<file path="src/rtl/seq_serializer.sv">
// seq_serializer: parallel-to-serial front end for the sequence detector.
// A DATA_W-bit word is taken through a valid/ready handshake and shifted
// out one bit per DIV-clock bit period on o_seq. o_enable is a one-cycle
// strobe in the last clock of each bit period, aligned with o_seq.
// All outputs are decoded from registered state only.
module seq_serializer #(
  parameter int DATA_W    = 8,
  parameter int DIV       = 4,
  parameter int MSB_FIRST = 1
) (
  input  logic              i_clk,
  input  logic              i_rst_n,
  input  logic [DATA_W-1:0] i_data,
  input  logic              i_valid,
  output logic              o_ready,
  output logic              o_seq,
  output logic              o_enable,
  output logic              o_busy,
  output logic              o_done
);

  // Divider needs at least one bit even when DIV=1 (it then stays at 0).
  localparam int DIV_CW = (DIV > 1) ? $clog2(DIV) : 1;
  localparam int BIT_CW = $clog2(DATA_W);

  localparam logic [DIV_CW-1:0] DIV_LAST = DIV_CW'(DIV - 1);
  localparam logic [BIT_CW-1:0] BIT_LAST = BIT_CW'(DATA_W - 1);

  localparam logic [0:0] ST_IDLE  = 1'b0;
  localparam logic [0:0] ST_SHIFT = 1'b1;

  logic [0:0]        state_reg;
  logic [0:0]        state_next;
  logic [DATA_W-1:0] shift_reg;
  logic [DATA_W-1:0] shift_next;
  logic [DIV_CW-1:0] div_cnt_reg;
  logic [DIV_CW-1:0] div_cnt_next;
  logic [BIT_CW-1:0] bit_cnt_reg;
  logic [BIT_CW-1:0] bit_cnt_next;

  logic [DATA_W-1:0] shifted;
  logic              head_bit;
  logic              strobe;
  logic              last_bit;
  logic              ready_int;
  logic              xfer;

  // Shift network: the word moves toward the transmit end, a zero fills in.
  genvar gi;
  generate
    for (gi = 0; gi < DATA_W; gi++) begin : g_shift
      if (MSB_FIRST != 0) begin : g_msb
        if (gi == 0) begin : g_fill
          assign shifted[gi] = 1'b0;
        end else begin : g_move
          assign shifted[gi] = shift_reg[gi-1];
        end
      end else begin : g_lsb
        if (gi == DATA_W - 1) begin : g_fill
          assign shifted[gi] = 1'b0;
        end else begin : g_move
          assign shifted[gi] = shift_reg[gi+1];
        end
      end
    end

    if (MSB_FIRST != 0) begin : g_head_msb
      assign head_bit = shift_reg[DATA_W-1];
    end else begin : g_head_lsb
      assign head_bit = shift_reg[0];
    end
  endgenerate

  // Strobe fires in the final clock of each bit period while shifting.
  assign strobe    = (state_reg == ST_SHIFT) && (div_cnt_reg == DIV_LAST);
  // The last-bit strobe cycle doubles as the slot for the next word.
  assign last_bit  = strobe && (bit_cnt_reg == BIT_LAST);
  assign ready_int = (state_reg == ST_IDLE) || last_bit;
  assign xfer      = i_valid && ready_int;

  // Next-state logic for the FSM, divider, bit counter and shift register.
  always_comb begin
    state_next   = state_reg;
    shift_next   = shift_reg;
    div_cnt_next = div_cnt_reg;
    bit_cnt_next = bit_cnt_reg;
    case (state_reg)
      ST_IDLE: begin
        if (xfer) begin
          shift_next   = i_data;
          div_cnt_next = '0;
          bit_cnt_next = '0;
          state_next   = ST_SHIFT;
        end
      end
      ST_SHIFT: begin
        if (strobe) begin
          div_cnt_next = '0;
          if (last_bit) begin
            bit_cnt_next = '0;
            if (xfer) begin
              // Back-to-back word: reload with no idle gap.
              shift_next = i_data;
              state_next = ST_SHIFT;
            end else begin
              shift_next = '0;
              state_next = ST_IDLE;
            end
          end else begin
            shift_next   = shifted;
            bit_cnt_next = bit_cnt_reg + BIT_CW'(1);
          end
        end else begin
          div_cnt_next = div_cnt_reg + DIV_CW'(1);
        end
      end
      default: begin
        state_next   = ST_IDLE;
        shift_next   = '0;
        div_cnt_next = '0;
        bit_cnt_next = '0;
      end
    endcase
  end

  // State registers; reset discards any word in flight.
  always_ff @(posedge i_clk or negedge i_rst_n) begin
    if (!i_rst_n) begin
      state_reg   <= ST_IDLE;
      shift_reg   <= '0;
      div_cnt_reg <= '0;
      bit_cnt_reg <= '0;
    end else begin
      state_reg   <= state_next;
      shift_reg   <= shift_next;
      div_cnt_reg <= div_cnt_next;
      bit_cnt_reg <= bit_cnt_next;
    end
  end

  // Output decode from registered state only.
  always_comb begin
    o_ready  = ready_int;
    o_enable = strobe;
    o_done   = last_bit;
    o_busy   = (state_reg == ST_SHIFT);
    o_seq    = (state_reg == ST_SHIFT) && head_bit;
  end

endmodule

</file>
<file path="config.mk">
export PLATFORM = ihp-sg13g2
export DESIGN_NAME = seq_serializer
export DESIGN_NICKNAME = d
export VERILOG_FILES = /design/src/rtl/seq_serializer.sv
export SDC_FILE = /design/constraint.sdc
export NUM_CORES = 1
export LEC_CHECK = 0
export BUFFER_PORTS_ARGS = -buffer_cell sg13g2_buf_2
export CORE_AREA = 30 30 93 96
export DETAILED_ROUTE_END_ITERATION = 16
export DIE_AREA = 0 0 123 126
export GPL_ROUTABILITY_DRIVEN = 0
export GPL_TIMING_DRIVEN = 0
export SLEW_MARGIN = 20
export SYNTH_ARGS = -nofsm -noshare
export SYNTH_HDL_FRONTEND = slang
export SYNTH_SLANG_ARGS = --single-unit
</file>
<file path="constraint.sdc">
create_clock -name i_clk -period 1.1 [get_ports i_clk]
set_input_delay 0.33 -clock i_clk [delete_from_list [all_inputs] [get_ports i_clk]]
set_output_delay 0.33 -clock i_clk [all_outputs]
set_load 0.02 [all_outputs]
</file>
# Yosys cells after proc, flatten, opt, wreduce, memory -nomap -nowiden
# Cells that the tools add are included.
# op_classes
eq_ne	4
muxes	16
n_reduce_logical	6
n_addsub	2
bitwise_logic	1
# ops
op	n
two-way mux 8 bit	4
case mux 8 bit (2 select lines)	1
two-way mux 3 bit	3
case mux 3 bit (2 select lines)	1
logical AND 1 bit	4
two-way mux 2 bit	2
case mux 2 bit (2 select lines)	1
adder 3 x 1 -> 3 bit, second input constant	1
== test 3 bit, second input constant	1
two-way mux 1 bit	3
adder 2 x 1 -> 2 bit, second input constant	1
== test 2 bit, second input constant	1
!= test 2 x 1 -> 1 bit, second input constant	1
!= test 2 bit, second input constant	1
case mux 1 bit (2 select lines)	1
AND reduction 2 bit	1
logical OR 1 bit	1
inverter 1 bit	1
# word_totals
output_inout_bits	5
ff_bits	14

# Longest topological paths before layout
# Gate-level depths: netlist of run 1.
# depth
word_depth	9
ltp_mapped	5
ltp_nobuf	3

# Worst setup path after synthesis of run 1
# No wires, ideal clock.
# synth_path
path_kind	reg-to-output
from	reg state_reg (netlist: o_busy)
to	out o_ready
path_buffers	3
path_slack_ns	0.109
arrival_time_ns	0.661
required_time_ns	0.770
path_stages_with_launch	5
path_cell_list	dfrbpq_1 -> buf_8 -> buf_8 -> buf_2 -> o21ai_1
# synth_between
elab_chain_cells	3
elab_cells_between_ends	4
classes_between	bitwise: 1; reduce/logical: 3
# synth_rtl
item	line_no	rtl
start, declared	32	logic [0:0] state_reg;
start signal, assigned	134	state_reg <= state_next;
logical AND 1 bit	75	assign strobe = (state_reg == ST_SHIFT) && (div_cnt_reg == DIV_LAST);
logical AND 1 bit	77	assign last_bit = strobe && (bit_cnt_reg == BIT_LAST);
logical OR 1 bit (*)	78	assign ready_int = (state_reg == ST_IDLE) || last_bit;
end, declared	15	output logic o_ready,
# Every way passes the cells marked *; elsewhere a longest branch is shown, timed or not.

# Worst setup path in the final report of run 1
# layout_path
from	reg div_cnt_reg[1]
to	out o_ready
# layout_between
elab_chain_cells	4
# layout_rtl
item	line_no	rtl
start, declared	36	logic [DIV_CW-1:0] div_cnt_reg;
start signal, assigned	136	div_cnt_reg <= div_cnt_next;
== test 2 bit	75	
logical AND 1 bit	75	
logical AND 1 bit	77	
logical OR 1 bit	78	
# Every way passes these cells.

==> run summary, run 1 <==
Static Leak -> 0.1305 uW
die width -> 123 um
Tmin final -> 1142 ps
CTS Root Buffer Type -> buf_2
first-pass GRT wire length -> 6386 um
Worst-path clk slew -> 80 ps
Seq pwr share -> 48.6%
failing checks -> setup timing
yosys synthesis warning count -> 1
overall power -> 2100 uW
Final Worst Setup Slack -> -42.34 ps
routed vias -> 937
drt wl/cell -> 27.40 um
count of pins over their slew limit -> 0
Cell Area, Synth -> 1673 um^2
Metal4 WL post-DR -> 175 um
Initial Util -> 41.72%
CTS tree -> done
layout cell share with drive strength beyond 1 -> 28.08%
Final Hold Fails -> 0
DRC -> 0
CTS sink count -> 14
Vias/cell -> 6.418
max-fanout violation count -> 0
# Taps -> 0
dpl cells -> 124
final instance area -> 2110 um^2
Area Overhead vs Synth -> 26.14%
Worst Tran Pin Value -> 242.4 ps
P_int -> 1480 uW
hold crit path type -> in -> reg
initial drt markers -> 71
Pre-antenna DRT Iters -> 4
post-route setup TNS -> -72.14 ps
Mapped Avg Cell Area -> 16.73 um^2
RSZ-0062 raised after global routing -> true
worst-skew pair later-pin latency -> 180 ps
share of the synthesized area in the top cell type -> 41.00%
critical path class -> reg -> out
Sw Ratio -> 29.52%
Seq/Total Area, Yosys -> 41.00%
gr usage total -> 3.634%
syn nets -> 111
outcome -> complete, but fails checks
Congestion Overflow GR -> 0
relative slew slack -> 90.33%
Worst setup SP type -> flop
most frequent cells in the layout -> buf_1 (24), nand4_1 (23), buf_2 (21)
fmax -> 0.8754 GHz
PortBufs -> 14
Post-Syn Instances -> 100
commonest non-fill, non-tap cell in the layout -> buf_1
Metal2 wire length -> 2164 um
antenna cells -> 0
final non-filler cell total -> 146
Post-DP HPWL -> 2829 um
clk buf depth -> 2
die area -> 15,500 um^2
Top-Level Pins -> 16
Metal3 wire length -> 1660 um
largest net degree at the start of global routing -> 9
Worst EP required -> 770 ps
Metal3 Use GR -> 5.335%
vias in the first global route -> 974
initial antenna violation count -> 0
Post-layout nets -> 159
Distinct cells, synth -> 22
Metal2 GRT Util -> 9.591%
switching pwr -> 619.8 uW
Die Y -> 126 um
post-route core utilization -> 52.62%
max reg flops -> 8
Clock Power Share -> 7.8%
Routed WL -> 4000 um
Combinational Power Share -> 43.6%
CP arrival -> 810 ps
Rows -> 17
Yosys reg bits -> 14
Fin Clk Skew -> 4.470 ps
pwr/cell area -> 995.1 nW/um^2
GR Util Metal4 -> 0.1793%
Max-Cap Viols -> 0
Crit Path Max Fanout -> 8
crit path capture type -> output port
Filler Cells Inserted -> 241
largest cells by area after synthesis -> dfrbpq_1 (41%), nand4_1 (15%), mux2_1 (7.6%)
Num CTS Buffers -> 3
Placed Area -> 1872 um^2
post-synth top area cell -> dfrbpq_1
CTS H-Tree Depth -> 1
final period utilization -> 103.8%
VDD IR-drop max -> 8.382 mV
Most Crowded Layer GR -> Metal2
CORE AREA -> 4010 um^2
Final Setup Violations -> 3
DRT antenna net count -> 0
==> per-stage QoR <==
step	hold WS [ps]	setup slack (ps)
after floorplan	290.9	109.2
after global placement	310.9	63.71
after detailed placement	312.8	-255.7
after CTS	328.3	-99.67
after global routing	328.3	-109.9
final	332.8	-42.34
==> worst paths after layout <==
check | start | end | depth (start not counted) | slack (ps)
min in group asynchronous | i_rst_n | div_cnt_reg[0] | 2 | 520
hold / removal | i_data[0] | shift_reg[0] | 3 | 330
max in group asynchronous | i_rst_n | bit_cnt_reg[0] | 2 | 490
hold reg to reg | shift_reg[0] | shift_reg[0] | 2 | 360
setup / recovery | div_cnt_reg[1] | o_ready | 4 | -40
setup reg to reg | div_cnt_reg[1] | shift_reg[4] | 7 | 70
==> worst max-delay path, cell delays in order, from the launching register on <==
cell and delay (ps):
dfrbpq_2 220, nand2_2 60, buf_4 100, o21ai_1 110
buf_2 130
==> Yosys cell counts <==
cell	count
a21o_1	1
a21oi_1	2
a22oi_1	1
and2_1	2
and2_2	1
and3_1	1
buf_16	1
buf_2	3
buf_4	3
buf_8	3
dfrbpq_1	14
inv_1	1
mux2_1	7
nand2_1	2
nand2_2	1
nand2b_1	9
nand3_1	13
nand3b_1	1
nand4_1	23
nor2_1	2
nor2b_1	4
o21ai_1	5
==> power groups by stage <==
| stage | clock (uW) | combinational, uW | sequential (uW) |
|---|---|---|---|
| finish | 163 | 915 | 1020 |
| global route | 184 | 991 | 1030 |
| CTS | 168 | 928 | 1020 |
| detailed placement | 0 | 677 | 1060 |
| global placement | 0 | 642 | 1060 |
| floorplan | 0 | 505 | 1030 |
==> timing repair <==
| action | 4_1_cts | 5_1_grt |
|---|---|---|
| endpoints found under the setup margin | 11 | 15 |
| setup buffers | 24 | 1 |
| resized for setup | 23 | 7 |
| hold buffers | 0 | 0 |
| pin swaps | 3 | 4 |
==> routing by layer <==
| metal | vias up | part of all wire [%] |
|---|---|---|
| Metal1 | 478 | - |
| Metal2 | 423 | 54 |
| Metal3 | 36 | 42 |
| Metal4 | 0 | 4.4 |
| Metal5 | - | 0 |
==> kinds of logic after synthesis <==
kind of cell / count (synthesis) / share of synthesized area, %
multiplexers: 7 / 7.592
flip-flops: 14 / 41.00
buffers and inverters: 11 / 11.50
AO/OA/AOI/OAI: 9 / 5.204
AND/OR/NAND/NOR: 59 / 34.71
==> area by class of cell <==
class | count | area (um^2) | area share [%]
Buffer | 8 | 154.2 | 7.309
Sequential cell | 14 | 696.7 | 33.02
Clock buffer | 3 | 27.22 | 1.290
Multi-Input combinational cell | 75 | 798.3 | 37.83
Timing Repair Buffer | 45 | 428.2 | 20.29
Inverter | 1 | 5.443 | 0.2580
Note: power is estimated with default switching activity, not from simulation.
==> run 2: changes to the inputs <==
--- a/constraint.sdc
+++ b/constraint.sdc
@@ -3,2 +3,2 @@
 set_output_delay 0.33 -clock i_clk [all_outputs]
-set_load 0.02 [all_outputs]
+set_load 0.005 [all_outputs]
==> run summary, run 2 (synthesis results as in run 1) <==
clk buf depth -> 2
most frequent cells in the layout -> buf_2 (23), nand4_1 (23), buf_1 (20)
DRT antenna net count -> 0
post-route setup TNS -> -35.24 ps
# Taps -> 0
Cells on Worst Hold Path -> 3
Metal4 WL post-DR -> 177 um
count of pins over their slew limit -> 0
relative slew slack -> 89.95%
vias in the first global route -> 960
FF+latch area -> 696.7 um^2
Max-Cap Viols -> 0
initial drt markers -> 47
HP Start -> i_data[0]
routed vias -> 948
PortBufs -> 14
reg2reg path depth -> 7
pwr/cell area -> 974.3 nW/um^2
CTS H-Tree Depth -> 1
worst-skew pair later-pin latency -> 180 ps
Vias/cell -> 6.676
Num CTS Buffers -> 3
Initial Util -> 41.72%
CP arrival -> 790 ps
CTS tree -> done
Die Y -> 126 um
Filler Cells Inserted -> 239
Top-Level Pins -> 16
Tmin final -> 1121 ps
Final Worst Setup Slack -> -21.04 ps
Area Overhead vs Synth -> 23.97%
crit path capture type -> output port
die area -> 15,500 um^2
max reg flops -> 8
CORE AREA -> 4010 um^2
Post-layout nets -> 155
first-pass GRT wire length -> 6285 um
Pre-antenna DRT Iters -> 5
hold crit path type -> in -> reg
critical path class -> reg -> out
Routed WL -> 3979 um
Post-DP HPWL -> 2829 um
Rows -> 17
Congestion Overflow GR -> 0
VDD IR-drop max -> 7.640 mV
Metal3 wire length -> 1710 um
Metal2 wire length -> 2092 um
RSZ-0062 raised after global routing -> true
Final Setup Violations -> 2
outcome -> complete, but fails checks
failing checks -> setup timing
R2R Path Start -> div_cnt_reg[1]
DRC -> 0
Crit Reg-Reg Endpoint -> shift_reg[3]
final period utilization -> 101.9%
CTS sink count -> 14
drt wl/cell -> 28.02 um
Multi-input gate area -> 798.3 um^2
Fin Clk Skew -> 2.961 ps
Static Leak -> 0.1331 uW
gr usage total -> 3.569%
largest net degree at the start of global routing -> 9
initial antenna violation count -> 0
Worst setup SP type -> flop
layout cell share with drive strength beyond 1 -> 28.87%
Hold EP -> shift_reg[0]
Worst EP required -> 770 ps
antenna cells -> 0
hold_ws -> 332.0 ps
Crit Path Max Fanout -> 8
CTS Root Buffer Type -> buf_2
r2r setup slk -> 80 ps
Worst Tran Pin Value -> 251.9 ps
Worst-path clk slew -> 80 ps
fmax -> 0.8920 GHz
Final Hold Fails -> 0
die width -> 123 um
max-fanout violation count -> 0
==> run 2: cell count changes in the layout (fill, tap and decap cells not counted), sizes merged <==
cell / delta
buf: -4
==> run 2: repair_timing <==
action | CTS | global route
gates resized for setup | 21 | 5
setup buffers | 18 | 0
hold buffers | 0 | 0
pin swaps | 2 | 3
endpoints found under the setup margin | 11 | 14
==> run 2: power breakdown <==
group          switching, uW  internal [uW]
sequential              78.2            943
combinational            391            443
clock                    109           55.3
total                    578           1440
==> run 2: layer usage <==
metal,part of all wire (%),global-route usage [%]
Metal2,53,9.143
Metal3,43,5.448
Metal4,4.4,0.1793
Metal5,0,0
==> run 2: layout make-up <==
cell class,instances,share of cell area (%)
Sequential cell,14,33.60
Clock buffer,3,1.312
Buffer,8,7.437
Multi-Input combinational cell,75,38.50
Inverter,1,0.2625
Timing Repair Buffer,41,18.90
==> run 2: worst max path at each step <==
stage / from / end / slack, ps / cells after the start
floorplan: o_busy / o_seq / 230 / 4
global placement: bit_cnt_reg[0] / o_ready / 90 / 4
detailed placement: o_busy / o_seq / -230 / 7
finish: bit_cnt_reg[0] / o_done / -20 / 5
global route: div_cnt_reg[0] / o_done / -90 / 4
CTS: o_busy / o_ready / -80 / 6
==> run 2: metrics by stage <==
step	instance area, um^2	util [%]	std cells	power [uW]	setup slack [ps]
after floorplan	1673	-	100	1511	226.5
after global placement	1800	44.89	114	1673	87.50
after detailed placement	1872	46.70	124	1713	-232.3
after CTS	2152	53.67	144	2023	-75.97
after global routing	2074	51.72	142	2129	-93.08
final	2074	51.72	142	2021	-21.04
==> run 2: worst max-delay path, stage by stage (launching register included) <==
cell,delay [ps]
dfrbpq_2,210
nand3_1,90
buf_4,100
buf_8,80
nor2_2,50
buf_2,80
==> run 3: changes to the inputs <==
==> constraint.sdc (replaced) <==
create_clock -name i_clk -period 1.1 [get_ports i_clk]
set_input_delay 0.055 -clock i_clk [delete_from_list [all_inputs] [get_ports i_clk]]
set_output_delay 0.055 -clock i_clk [all_outputs]
set_load 0.005 [all_outputs]
==> run summary, run 3 (synthesis results as in run 1) <==
Rows -> 17
DRC -> 0
max-fanout violation count -> 0
Seq pwr share -> 56.0%
CORE AREA -> 4010 um^2
Sw Ratio -> 28.02%
Routed WL -> 3678 um
Post-layout nets -> 141
crit path capture type -> flop
Num CTS Buffers -> 3
switching pwr -> 527.9 uW
CTS H-Tree Depth -> 1
final instance area -> 1952 um^2
CTS tree -> done
die area -> 15,500 um^2
pwr/cell area -> 964.9 nW/um^2
Worst-path clk slew -> 80 ps
routed vias -> 899
P_int -> 1356 uW
CP max stage cell -> dfrbpq_2
overall power -> 1884 uW
Multi-input gate area -> 794.7 um^2
Pre-antenna DRT Iters -> 4
Top-Level Pins -> 16
gr usage total -> 3.209%
Tmin final -> 1024 ps
CTS Root Buffer Type -> buf_2
Max-Cap Viols -> 0
hold crit path type -> in -> reg
Worst setup SP type -> flop
Fin Clk Skew -> 1.902 ps
CTS sink count -> 14
DRT antenna net count -> 0
FF+latch area -> 693.1 um^2
fmax -> 0.9762 GHz
drt wl/cell -> 28.73 um
most frequent cells in the layout -> nand4_1 (23), buf_2 (19), nand3_1 (13)
sum of buffers and inverters on the critical path -> 3
CP arrival -> 1090 ps
die width -> 123 um
PortBufs -> 14
worst-skew pair later-pin latency -> 180 ps
Clock Power Share -> 8.7%
count of pins over their slew limit -> 0
relative slew slack -> 89.85%
RSZ-0062 raised after global routing -> false
Congestion Overflow GR -> 0
crit-path leading delay family -> simple AND/OR/NAND/NOR gates
commonest non-fill, non-tap cell in the layout -> nand4_1
layout cell share with drive strength beyond 1 -> 27.34%
VDD IR-drop max -> 6.759 mV
Crit Path Max Fanout -> 8
Worst EP required -> 1170 ps
first-pass GRT wire length -> 5572 um
Static Leak -> 0.1393 uW
initial antenna violation count -> 0
largest net degree at the start of global routing -> 9
Final Hold Fails -> 0
Filler Cells Inserted -> 247
initial drt markers -> 59
Worst Tran Pin Value -> 254.5 ps
vias in the first global route -> 851
most frequent CP cell -> nand4_1
Post-CTS Hold Buffers -> 0
Final Setup Violations -> 0
Post-DP HPWL -> 2829 um
CP cell instances -> and2_2, buf_8, buf_16, buf_1, nand4_1, nand4_1
Area Overhead vs Synth -> 16.70%
critical path class -> reg -> reg
outcome -> finished clean
Largest stage delay, worst path -> 240 ps
Combinational Power Share -> 35.3%
post-route setup TNS -> 0 ps
clk buf depth -> 2
Initial Util -> 41.72%
Die Y -> 126 um
Placed Area -> 1872 um^2
max reg flops -> 8
final period utilization -> 93.13%
antenna cells -> 0
# Taps -> 0
Vias/cell -> 7.023
## run 3: changes by cell type in the layout (fill, tap and decap cells not counted)
cell      delta
nor2_1       +1
buf_2        -4
buf_16       -1
dfrbpq_1     +2
buf_1       -11
nor2_2       -1
buf_8        +2
dfrbpq_2     -2
## run 3: worst register-to-register path: stages, from the launching register on
cell and delay, ps:
dfrbpq_2 240, and2_2 120, buf_8 90, buf_16 70
buf_1 160, nand4_1 160, nand4_1 60
## run 3: layer usage
layer / global-route usage [%] / vias up / wire length, um
Metal1: - / 439 / -
Metal2: 8.216 / 425 / 1881
Metal3: 5.020 / 33 / 1659
Metal4: 0 / 2 / 131
Metal5: 0 / - / 7
## run 3: final timing paths
| kind | slack (ps) | startpoint | cells after the start | endpoint |
|---|---|---|---|---|
| max | 80 | div_cnt_reg[0] | 6 | shift_reg[1] |
| min | 60 | i_data[0] | 3 | shift_reg[0] |
| max reg2reg | 80 | div_cnt_reg[0] | 6 | shift_reg[1] |
| min reg2reg | 330 | bit_cnt_reg[0] | 1 | bit_cnt_reg[0] |
| max in group asynchronous | 760 | i_rst_n | 2 | bit_cnt_reg[0] |
| min in group asynchronous | 240 | i_rst_n | 2 | div_cnt_reg[1] |
## run 3: cell type report
class	instances	area share, %
repair buffers	25	11.80
inverters	1	0.2788
multi-input cells	75	40.71
flip-flops and latches	14	35.50
clock buffers	3	1.394
plain buffers	10	10.32
## run 3: stage by stage
| step | utilization [%] | setup WS, ps | hold slack [ps] | std cells |
|---|---|---|---|---|
| floorplan | - | 328.5 | 152.0 | 100 |
| global placement | 44.89 | 262.6 | 254.3 | 114 |
| detailed placement | 46.70 | -22.69 | 276.7 | 124 |
| CTS | 47.78 | 4.764 | 53.31 | 127 |
| global route | 48.69 | 12.97 | 53.39 | 128 |
| finish | 48.69 | 75.60 | 61.65 | 128 |
## run 3: power groups by stage
stage	Combinational (uW)	Sequential (uW)	Clock (uW)
after CTS	658	1050	168
after detailed placement	652	1060	0
after floorplan	482	1030	0
after global placement	616	1060	0
after global routing	726	1070	184
final	665	1060	164
## run 3: timing repair
action	4_1_cts	5_1_grt
setup buffers	0	1
endpoints found under the setup margin	9	10
gates resized for setup	5	5
